<file path="src/rtl/alarm_timer.sv">
// alarm_timer: 1 Hz / 0.5 Hz timebase, four programmable delays (seconds)
// and a seconds countdown that signals expiry with a one-cycle pulse.
module alarm_timer #(
    parameter int CLK_FREQ      = 50_000_000,
    parameter int DEF_ARM       = 6,
    parameter int DEF_DRIVER    = 8,
    parameter int DEF_PASSENGER = 15,
    parameter int DEF_ALARM_ON  = 10
) (
    input  logic       clock,
    input  logic       reset,
    input  logic       start_timer,
    input  logic [1:0] interval_sel,
    input  logic       reprogram,
    input  logic [1:0] time_param_sel,
    input  logic [3:0] time_value,
    output logic       expired,
    output logic       busy,
    output logic [3:0] remaining,
    output logic       one_hz_enable,
    output logic       half_hz_enable
);
    localparam int PW = $clog2(CLK_FREQ);
    localparam logic [PW-1:0] LAST = PW'(CLK_FREQ - 1);

    typedef enum logic {IDLE, RUN} state_t;

    state_t        state;
    logic [PW-1:0] prescaler;
    logic [3:0]    param [4];
    logic [3:0]    loaded;
    logic          tick;

    assign tick   = prescaler == LAST;
    assign loaded = param[interval_sel];
    assign busy   = state == RUN;

    // start_timer takes priority over a same-edge tick or expiry; reads see the pre-write param
    always_ff @(posedge clock or posedge reset)
        if (reset) begin
            state          <= IDLE;
            prescaler      <= '0;
            remaining      <= '0;
            expired        <= 1'b0;
            one_hz_enable  <= 1'b0;
            half_hz_enable <= 1'b0;
            param[0]       <= 4'(DEF_ARM);
            param[1]       <= 4'(DEF_DRIVER);
            param[2]       <= 4'(DEF_PASSENGER);
            param[3]       <= 4'(DEF_ALARM_ON);
        end else begin
            prescaler      <= (start_timer || tick) ? '0 : prescaler + 1'b1;
            one_hz_enable  <= tick;
            half_hz_enable <= half_hz_enable ^ tick;
            if (reprogram)
                param[time_param_sel] <= time_value;
            if (start_timer) begin
                remaining <= loaded;
                state     <= loaded != 4'd0 ? RUN : IDLE;
                expired   <= loaded == 4'd0;
            end else if (state == RUN && tick) begin
                remaining <= remaining - 1'b1;
                state     <= remaining == 4'd1 ? IDLE : RUN;
                expired   <= remaining == 4'd1;
            end else
                expired <= 1'b0;
        end
endmodule
</file>
<file path="config.mk">
export PLATFORM = ihp-sg13g2
export DESIGN_NAME = alarm_timer
export DESIGN_NICKNAME = d
export VERILOG_FILES = /design/src/rtl/alarm_timer.sv
export SDC_FILE = /design/constraint.sdc
export NUM_CORES = 1
export LEC_CHECK = 0
export ABC_AREA = 1
export BUFFER_PORTS_ARGS = -buffer_cell sg13g2_buf_4
export CAP_MARGIN = 25
export CORE_MARGIN = 22
export CORE_UTILIZATION = 45
export DETAILED_ROUTE_END_ITERATION = 8
export GPL_TIMING_DRIVEN = 0
export PLACE_DENSITY = 0.68
export SLEW_MARGIN = 20
export SYNTH_ARGS = -nofsm -noshare
export SYNTH_HDL_FRONTEND = slang
export SYNTH_SLANG_ARGS = --single-unit
</file>
<file path="constraint.sdc">
create_clock -name clock -period 4.31 [get_ports clock]
set_input_delay 0.431 -clock clock [delete_from_list [all_inputs] [get_ports clock]]
set_output_delay 0.431 -clock clock [all_outputs]
set_load 0.05 [all_outputs]
</file>
; ---- After elaboration in Yosys (flattened, before gate mapping)
; Index checks and enable logic that the tools add are counted.
[totals]
reg_bits = 50
in_bits = 12
out_inout_bits = 8
word_cells = 41
[classes]
n_addsub = 2
n_lt_le_gt_ge = 3
eq_ne = 2
muxes = 15
n_bitwise = 3
reduce_logical = 6
[ops]
columns = operator, count
row1 = $add A26 B1 Y26 const B, 1
row2 = $eq A26 B26 Y1 const B, 1
row3 = $mux W26, 1
row4 = $mux W4, 5
row5 = $bwmux W16, 1
row6 = $bmux W4 S2, 1
row7 = $demux W4 S2, 1
row8 = $ge A3 B3 Y1 const B, 2
row9 = $mux W1, 6
row10 = $not A2 Y3, 2
row11 = $eq A4 B1 Y1 const B, 1
row12 = $logic_not A4 Y1, 1
row13 = $reduce_bool A4 Y1, 1
row14 = $sub A4 B1 Y4 const B, 1
row15 = $lt A3 B1 Y1 const B, 1
row16 = $logic_and A1 B1 Y1, 2
row17 = $reduce_bool A2 Y1, 1
row18 = $logic_or A1 B1 Y1, 1
row19 = $xor A1 B1 Y1, 1

; ---- Longest topological paths before layout
; Gate-level depths: netlist of the first run.
[depth]
depth_word = 7
mapped_depth = 10
depth_no_buf = 10

; ---- Least setup slack after synthesis of the first run
; No wires, ideal clock.
[synth_path]
path_kind = reg-to-reg
from = register prescaler[2]
to = register prescaler[25]
setup_time_ns = 0.120
arrival_time_ns = 1.482
required_ns = 4.190
path_slack_ns = 2.708
stages_incl_launch_ff = 10
path_buffers = 0
synth_period_minus_slack_ns = 1.602
cell_sequence = dfrbpq_1 inv_8 nor3_2 nand4_1 nor3_2 nand4_1 nor3_2 nand3_1 nand2b_2 nor2b_2
[synth_between]
elab_chain_len = 3
elab_cells_between_ends = 4
classes_between = add/sub (1) / eq/ne (1) / mux (1) / reduce/logical (1)
[synth_lines]
columns = item, line_no
row1 = start: declaration, 29  ; logic [PW-1:0] prescaler;
row2 = start signal: assignment, 52  ; prescaler <= (start_timer || tick) ? '0 : prescaler + 1'b1;
row3 = branches (longest 2 deep; another with $add A26 B1 Y26), --
row4 = $mux W26 *, 52
; Mark *: on every way between the ends.
; A chain may end at the register's enable or synchronous reset.

; ---- Final worst setup path of the first run
[layout_path]
from = register prescaler[2]
to = register prescaler[22]
; Same word-level chain as after synthesis.

==> results of run 1 <==
[Yosys cell counts, types with 2 or more instances]
cell type	n	area (um^2)
dfrbpq_1	50	2450
inv_1	40	218
nor2_1	39	283
nand2_1	33	240
o21ai_1	29	263
nor3_1	24	218
a21oi_1	13	118
buf_1	8	58.1
nand3_1	7	63.5
nand4_1	7	76.2
nor4_1	7	76.2
nor3_2	5	81.6
mux2_1	2	36.3
nand2_2	2	21.8
nor2_2	2	21.8
nor2b_1	2	18.1
[power groups by stage]
| stage | combinational (W) | sequential, W | clock (W) |
|---|---|---|---|
| 6_report | 0.0000999 | 0.000683 | 0.000183 |
| 3_3_place_gp | 0.0000949 | 0.000692 | 0 |
| 2_1_floorplan | 0.0000480 | 0.000706 | 0 |
| 4_1_cts | 0.000101 | 0.000683 | 0.000187 |
| 5_1_grt | 0.000111 | 0.000686 | 0.000203 |
| 3_5_place_dp | 0.000100 | 0.000691 | 0 |
[critical path, delay by kind of cell, from the launching register on]
family / cells / cell delay [ns]
buffers and inverters: 2 / 0.13
flip-flops: 1 / 0.25
AND/OR/NAND/NOR: 8 / 1.43
[path summary, 6_finish.rpt]
kind | endpoint | slack (ns)
max | prescaler[22] | 2.40
min | half_hz_enable | 0.28
max reg2reg | prescaler[22] | 2.40
min reg2reg | half_hz_enable | 0.28
max in group asynchronous | prescaler[3] | 3.10
min in group asynchronous | prescaler[4] | 0.66
[through the flow]
step | instances | setup WS (ns) | hold WS (ns)
finish | 327 | 2.40 | 0.282
detailed placement | 312 | 2.38 | 0.273
floorplan | 280 | 2.71 | 0.259
CTS | 327 | 2.37 | 0.285
global route | 327 | 2.18 | 0.300
global placement | 298 | 2.40 | 0.271
[metal layers]
metal	part of all wire, %	GRT usage [%]	up-vias
Metal1	-	-	1052
Metal2	49	11.7	878
Metal3	50	8.77	20
Metal4	1.3	0	0
Metal5	0	0	-
[layout by cell type, fill, tap and decap left out, types with 2 or more instances in the layout]
master,n
mux2_1,2
nor3_1,24
nand3_1,7
nand4_1,7
nand2_1,33
a21oi_1,13
nor3_2,5
inv_1,46
nor2b_1,2
nand2_2,2
nor2_1,39
o21ai_1,29
buf_1,22
nor2_2,2
nor4_1,7
buf_4,27
dfrbpq_1,50
[registers in the layout (all words and copies together), names as in the netlist]
register and cells:
busy 1, expired 1, half_hz_enable 1, one_hz_enable 1
param 16, prescaler 26, remaining 4
[cells by family after synthesis]
group | count (synthesis) | share of synthesized area, %
AO/OA/AOI/OAI | 43 | 8.98
XOR/XNOR | 2 | 0.665
buffers and inverters | 50 | 6.90
flip-flops | 50 | 56.1
multiplexers | 2 | 0.831
AND/OR/NAND/NOR | 133 | 26.5
[final cells by class]
| type | count | share of cell area, % |
|---|---|---|
| multi-input cells | 180 | 33.0 |
| inverters | 42 | 4.97 |
| flip-flops and latches | 50 | 50.1 |
| clock buffers | 9 | 2.67 |
| plain buffers | 8 | 1.19 |
| repair buffers | 32 | 7.42 |
| clock inverters | 6 | 0.668 |
==> key figures, run 1 <==
Cells and area
  • Fill count: 524
  • # diodes: 0
  • Nets: 335
  • Area of the multi-input gates: 1610 um^2
  • Util after Layout: around 53%
  • P&R area growth vs syn: 12.1%
  • Share of cells above drive strength 1: 12.2%
  • Design area: approximately 4900 um^2
  • FF+latch area: 2450 um^2

Pwr
  • Static Leak: between 200 and 300 nW
  • Pwr per Cell Area: 197 nW/um^2
  • Worst VDD drop: ~3.1 mV
  • Internal power: 0.000787 W
  • Logic pwr share: 10.3%
  • Sw Share: 18.5%
  • Net Sw Power: roughly 0.00018 W
  • Pwr Total: 0.000966 W
  • Flop pwr share: between 70% and 80%
  • Clock network fraction of total power: 18.9%

Global routing
  • Pin count of the biggest net entering global routing: 9
  • Grt ovf: 0
  • Vias in the first global route: 2,036
  • First-pass GRT wire length: roughly 11,000 um
  • Initial antenna violation count: 0
  • Total Routing Usage GR: 5.04%

Route
  • Vias/cell: 5.96
  • Routed wire length: roughly 7000 um
  • Number of DRC markers in iteration 0: around 120
  • Drt wl/cell: 21.3 um
  • WL Metal4: between 90 and 100 um
  • TritonRoute pass-1 iters: 4
  • Antenna viol nets, final: 0
  • Wire length on Metal2: ~3400 um
  • Remaining DRCs: 0
  • Metal3 WL: ~3500 um
  • Via Count: ~2.0k

Setup path
  • CP Capture Type: flip-flop
  • Critical path fanouts, max: 6
  • Required @ worst endpoint: 4.42 ns
  • Crit path kind: reg2reg
  • Arrival @ worst endpoint: 2.03 ns
  • Path depth of the worst reg2reg path: 10
  • Critical R2R Launch: prescaler[2]
  • CP cell instances: inv_8, nor3_2, nand4_1, nor3_2, nand4_1, nor3_2, inv_2, nor3_2, nor2_1, nor2_2
  • Delay of the slowest cell on the worst path: 0.32 ns
  • Startpoint types: flip-flop
  • CP dominant cell by count: nor3_2
  • Worst path slowest cell: nand4_1
  • Crit path launch: prescaler[2]

STA
  • Actual slew at the worst max-slew pin: around 0.32 ns
  • FMAX: 523 MHz
  • Crit path time final: 1.91 ns
  • Slew Limit Fails: 0
  • # setup viols final: 0
  • Post-route setup TNS: 0 ns
  • Layout Skew: approximately 0.0036 ns
  • Part of the cycle the worst path needs: ~44%
  • Worst slew margin: 87.2%
  • RSZ-0062 raised after global routing: no
  • Final-report hold violation count: 0
  • Max-fanout violation count: 0

Synthesis
  • Syn Nets: 292
  • Cell Area, Synth: between 4000 and 5000 um^2
  • #FFs+latches synth: 50
  • Syn_area_per_cell: 15.6 um^2
  • Yosys Warn Count: 1
  • Mapped Cells: 280
  • Post-synth top flop: dfrbpq_1
  • Sequential fraction of the synthesis area: 56.1%
  • Cell variety after synth: 26

Job
  • Max-Cap Viols: 0

Place
  • Gp weighted congestion: 0.485
  • Cell Area, Placed: between 4000 and 5000 um^2
  • Dpl hpwl: roughly 5300 um
  • Buffers on Ports: 18

Clock network
  • Post-CTS Hold Buffers: 0
  • Post-cts gate resize count: 0
  • CTS tree: done
  • Setup bufs post-CTS: 0
  • Number of H-tree levels: 3
  • Worst-path clk slew: 0.05 ns
  • CTS Root Cell: buf_4
  • CTS sink cnt: 50
  • Clk buf depth: 2
  • CTS Buf Count: 9
  • Worst skew pair latency: 0.23 ns

Die
  • Die area: 20,300 um^2
  • Core area: 9300 um^2
  • Initial Util: 46.9%
  • Core Rows: 25
  • N_taps: 0
  • Die width: roughly 140 um
  • Die Ht: approximately 140 um
  • I/O Pins: 20

Worst hold path
  • Hold-critical path depth: 1
  • HP Start: half_hz_enable
  • Hold Path Class: reg2reg

Run status
  • Outcome: finished, final reports clean
(Power assumes the default switching activity.)
==> run 2: changes to the inputs <==
==> constraint.sdc (replaced) <==
create_clock -name clock -period 1.9 [get_ports clock]
set_input_delay 0.19 -clock clock [delete_from_list [all_inputs] [get_ports clock]]
set_output_delay 0.19 -clock clock [all_outputs]
set_load 0.05 [all_outputs]
==> run 2 against run 1 <==
- design area increased by 0.85%
- via count rose by 0.92%
- sequential share of layout area down 0.42 points
- core utilization rose by 0.45 points
- die area is the same
- wire length up 1.0%
- clock-buffer cell count is the same
- non-clock buffer count up 4
- power increased by 130%
- global-route usage increased by 0.061 points
- combinational power up 130%
- critical path type unchanged
- critical endpoint is now prescaler[13]
- largest power group unchanged
- highest routed layer unchanged
==> key figures, run 2 (synthesis results as in run 1) <==
Run status
  • Outcome: finished, final reports clean

STA
  • # setup viols final: 0
  • Worst slew margin: about 90%
  • Slew Limit Fails: 0
  • Layout Skew: roughly 0.0040 ns
  • Part of the cycle the worst path needs: about 90%
  • Crit path time final: 1.70 ns
  • Max-fanout violation count: 0
  • Worst hold slack: 0.107 ns
  • Actual slew at the worst max-slew pin: around 0.25 ns
  • Final-report hold violation count: 0
  • Setup WS post-layout: a little under 0.2 ns
  • FMAX: 587 MHz
  • RSZ-0062 raised after global routing: no

Setup path
  • Delay of the slowest cell on the worst path: 0.25 ns
  • Arrival @ worst endpoint: 1.82 ns
  • CP cell instances: inv_8, nor3_2, nand4_1, buf_2, buf_1, nor3_1, nor2_2, inv_1, buf_1, buf_1, nor3_1
  • CP dominant cell by count: buf_1
  • Worst Path Buf+Inv: 6
  • Required @ worst endpoint: ~2.0 ns
  • Crit path kind: reg2reg
  • Startpoint types: flip-flop
  • Worst path slowest cell: dfrbpq_1
  • CP Capture Type: flip-flop
  • Cell family with most CP delay: simple AND/OR/NAND/NOR gates
  • Critical path fanouts, max: 8

Global routing
  • First-pass GRT wire length: roughly 12,000 um
  • Vias in the first global route: 2,059
  • Pin count of the biggest net entering global routing: 9
  • Grt ovf: 0
  • Total Routing Usage GR: 5.10%
  • Initial antenna violation count: 0

Pwr
  • Static Leak: just under 300 nW
  • Pwr per Cell Area: about 440 nW/um^2
  • Worst VDD drop: 7.08 mV

Die
  • Initial Util: 46.9%
  • Die Ht: about 140 um
  • Die area: between 20,000 and 25,000 um^2
  • N_taps: 0
  • Core Rows: 25
  • Die width: 142 um
  • Core area: 9300 um^2
  • I/O Pins: 20

Clock network
  • CTS Buf Count: 9
  • Worst skew pair latency: 0.23 ns
  • CTS Root Cell: buf_4
  • Post-CTS Hold Buffers: 0
  • Clk buf depth: 2
  • Worst-path clk slew: about 0.050 ns
  • Number of H-tree levels: 3
  • CTS tree: done
  • CTS sink cnt: 50

Route
  • Number of DRC markers in iteration 0: a little under 100
  • Remaining DRCs: 0
  • Vias/cell: 5.95
  • Drt wl/cell: between 20 and 25 um
  • Metal3 WL: 3530 um
  • Routed wire length: roughly 7000 um
  • TritonRoute pass-1 iters: 4
  • Via Count: 1,968
  • Antenna viol nets, final: 0
  • Wire length on Metal2: about 3400 um
  • WL Metal4: between 100 and 150 um

Job
  • Max-Cap Viols: 0

Cells and area
  • # diodes: 0
  • Commonest non-fill, non-tap cell in the layout: dfrbpq_1
  • Most flop-heavy register: prescaler
  • Share of cells above drive strength 1: about an eighth
  • Top flop regs: prescaler (26), param (16), remaining (4)
  • Nets: 339
  • Most frequent cells in the layout: 50 x dfrbpq_1, 46 x inv_1, 38 x nor2_1
  • P&R area growth vs syn: 13.0%
  • Max reg flops: 26

Place
  • Setup WS pre-CTS: -0.0263 ns
  • Gp weighted congestion: 0.485
  • Dpl hpwl: roughly 5300 um
  • Buffers on Ports: 18

Worst hold path
  • Hold Path Class: in2reg
==> run 2: changes by cell type in the layout (fill, tap and decap cells not counted), sizes merged <==
cell,change
buf,+4
==> run 2: area by class of cell <==
type / count / area (um^2)
sequential: 50 / 2450
inverter: 42 / 243
buffer: 8 / 58.1
clock inverter: 6 / 32.7
fill: 522 / 4370
timing repair buffer: 36 / 401
clock buffer: 9 / 131
multi-input combinational: 180 / 1620
==> run 2: worst paths after layout <==
path / from / endpoint / slack (ns) / cells after the start
setup / recovery: prescaler[2] / prescaler[13] / 0.20 / 11
hold / removal: start_timer / prescaler[5] / 0.11 / 2
setup reg to reg: prescaler[2] / prescaler[13] / 0.20 / 11
hold reg to reg: half_hz_enable / half_hz_enable / 0.28 / 1
max in group asynchronous: reset / prescaler[3] / 0.92 / 6
min in group asynchronous: reset / prescaler[4] / 0.43 / 4
==> run 2: metrics by stage <==
stage / TNS (ns) / utilization [%] / area (um^2) / instances / power, W
2_1_floorplan: 0 / - / 4370 / 280 / 0.00171
3_3_place_gp: -0.00389 / 49.8 / 4630 / 298 / 0.00179
3_5_place_dp: -0.0550 / 50.8 / 4730 / 312 / 0.00180
4_1_cts: 0 / 52.9 / 4920 / 330 / 0.00220
5_1_grt: 0 / 53.1 / 4930 / 331 / 0.00227
6_report: 0 / 53.1 / 4930 / 331 / 0.00219
==> run 2: worst reg2reg max path, delay by kind of cell (launching register included) <==
kind	cells	stage delay, ns
buf+inv	6	0.62
simple gates	5	0.72
flops	1	0.25
==> run 2: timing repair <==
action | 4_1_cts | 5_1_grt
setup endpoints to repair | 6 | 10
setup buffers | 3 | 1
resized for setup | 0 | 1
hold endpoints to repair | 0 | 0
pin swaps | 1 | 1
==> run 2: metal layers <==
layer   global-route usage (%)  vias to the layer above  part of all wire [%]
Metal5                       0                        -                     0
Metal4                       0                        0                   1.9
Metal3                    8.93                       26                    50
Metal2                    11.8                      881                    48
Metal1                       -                     1061                     -
==> run 2: power breakdown <==
| group | switching (W) | total, W | internal (W) |
|---|---|---|---|
| sequential | 0.0000337 | 0.00155 | 0.00152 |
| clock | 0.000230 | 0.000415 | 0.000184 |
| combinational | 0.000142 | 0.000227 | 0.0000849 |
==> run 3: changes to the inputs <==
--- a/config.mk
+++ b/config.mk
@@ -13,6 +13,7 @@
 export DETAILED_ROUTE_END_ITERATION = 8
 export GPL_TIMING_DRIVEN = 0
 export PLACE_DENSITY = 0.68
+export RECOVER_POWER = 100
 export SLEW_MARGIN = 20
 export SYNTH_ARGS = -nofsm -noshare
 export SYNTH_HDL_FRONTEND = slang
==> run 3 against run 2 <==
- combinational power down 7%
- first-iteration DRC count up 16%
- clock power about the same
- core utilization down 0.90 points
- final cell count unchanged
- sequential power about the same
- die area unchanged
- non-clock buffer count unchanged
- critical path depth up 1
- global-route usage unchanged
- register-to-register slack worse by 0.03 ns
- hold slack better by 0.0017 ns
- critical path type unchanged
- largest cell class unchanged
- largest power group unchanged
- highest routed layer is now Metal5
==> key figures, run 3 (synthesis results as in run 1) <==
STA
  • Part of the cycle the worst path needs: about 91%
  • Worst slew margin: 89.7%
  • Final-report hold violation count: 0
  • # setup viols final: 0
  • Max-fanout violation count: 0
  • RSZ-0062 raised after global routing: no
  • FMAX: around 580 MHz
  • Crit path time final: ~1.7 ns
  • Actual slew at the worst max-slew pin: 0.258 ns
  • Layout Skew: 0.00400 ns
  • Setup WS post-layout: 0.166 ns
  • Slew Limit Fails: 0

Cells and area
  • Max reg flops: 26
  • Top flop regs: prescaler (26), param (16), remaining (4)
  • # diodes: 0
  • Most flop-heavy register: prescaler
  • Share of cells above drive strength 1: between 8 and 9%
  • Nets: roughly 340
  • P&R area growth vs syn: 11.1%
  • Commonest non-fill, non-tap cell in the layout: dfrbpq_1
  • Util after Layout: 52.2%
  • Most frequent cells in the layout: 50 x dfrbpq_1, 47 x inv_1, 39 x nor2_1

Clock network
  • CTS sink cnt: 50
  • Clk buf depth: 2
  • Number of H-tree levels: 3
  • Post-CTS Hold Buffers: 0
  • CTS Buf Count: 9
  • CTS tree: done
  • CTS Root Cell: buf_4
  • Worst-path clk slew: approximately 0.05 ns
  • Worst skew pair latency: 0.23 ns

Global routing
  • First-pass GRT wire length: about 12,000 um
  • Total Routing Usage GR: 5.10%
  • Initial antenna violation count: 0
  • Grt ovf: 0
  • Pin count of the biggest net entering global routing: 9
  • Vias in the first global route: 2,059

Route
  • Via Count: 1,965
  • Remaining DRCs: 0
  • Drt wl/cell: 21.2 um
  • Routed wire length: 7010 um
  • Vias/cell: 5.94
  • Antenna viol nets, final: 0
  • TritonRoute pass-1 iters: 4
  • Number of DRC markers in iteration 0: 113

Die
  • Core Rows: 25
  • Die Ht: 142 um
  • I/O Pins: 20
  • Die area: 20,300 um^2
  • Core area: 9300 um^2
  • N_taps: 0
  • Die width: 142 um
  • Initial Util: a little under half

Pwr
  • Worst VDD drop: approximately 6.5 mV
  • Static Leak: 297 nW
  • Pwr per Cell Area: 448 nW/um^2

Setup path
  • CP dominant cell by count: nor3_2
  • Worst reg2reg setup slack: 0.17 ns
  • Required @ worst endpoint: 2.00 ns
  • Delay of the slowest cell on the worst path: 0.25 ns
  • CP cell instances: inv_8, nor3_2, nand4_1, buf_1, nor3_1, nand4_1, buf_4, nor3_2, inv_1, nor2_1, nor2_1, nor3_2
  • CP Capture Type: flip-flop
  • Arrival @ worst endpoint: ~1.8 ns
  • Critical path fanouts, max: 6
  • Worst path slowest cell: dfrbpq_1
  • Crit path kind: reg2reg
  • Startpoint types: flip-flop

Place
  • Gp weighted congestion: 0.485
  • Buffers on Ports: 18
  • Setup WS pre-CTS: -0.0263 ns
  • Dpl hpwl: 5320 um

Worst hold path
  • Hold Path Class: in2reg

Run status
  • Outcome: finished, final reports clean

Job
  • Max-Cap Viols: 0
## run 3: power by group
part           switching (W)  internal, W
combinational       0.000142    0.0000686
sequential         0.0000320      0.00152
clock               0.000228     0.000184
## run 3: metrics by stage
step	area, um^2	hold WS [ns]	TNS (ns)	total power [W]	cells
after floorplan	4370	0.259	0	0.00171	280
after global placement	4630	0.271	-0.00389	0.00179	298
after detailed placement	4730	0.273	-0.0550	0.00180	312
after CTS	4920	0.0991	0	0.00220	330
after global routing	4850	0.0900	0	0.00225	331
final	4850	0.108	0	0.00217	331
## run 3: critical path: cells and delay by family, from the launching register on
family	cells	cell delay (ns)
buffers and inverters	4	0.38
DFF	1	0.25
and+or+nand+nor	8	0.98
## run 3: cell type report
class	count	area, um^2
clock inverter	6	32.7
inverter	42	241
sequential	50	2450
clock buffer	9	131
buffer	8	58.1
fill	535	4450
multi-input combinational	180	1600
timing repair buffer	36	334
## run 3: path summary, 6_finish.rpt
check,from,endpoint,depth (start not counted)
min,start_timer,prescaler[5],2
max in group asynchronous,reset,prescaler[3],6
min in group asynchronous,reset,prescaler[4],4
max,prescaler[2],prescaler[21],12
max reg2reg,prescaler[2],prescaler[21],12
min reg2reg,half_hz_enable,half_hz_enable,1
## run 3: repair_timing
item / 4_1_cts / 5_1_grt
endpoints found under the hold margin: 0 / 0
resized for setup: 0 / 1
pin swaps: 1 / 1
setup buffers: 3 / 1
setup endpoints to repair: 6 / 10
## run 3: per-layer routing
metal,vias to the layer above,global-route usage (%),wire [um]
Metal5,-,0,10
Metal2,868,11.8,3330
Metal3,33,8.93,3490
Metal4,2,0,180
Metal1,1062,-,-
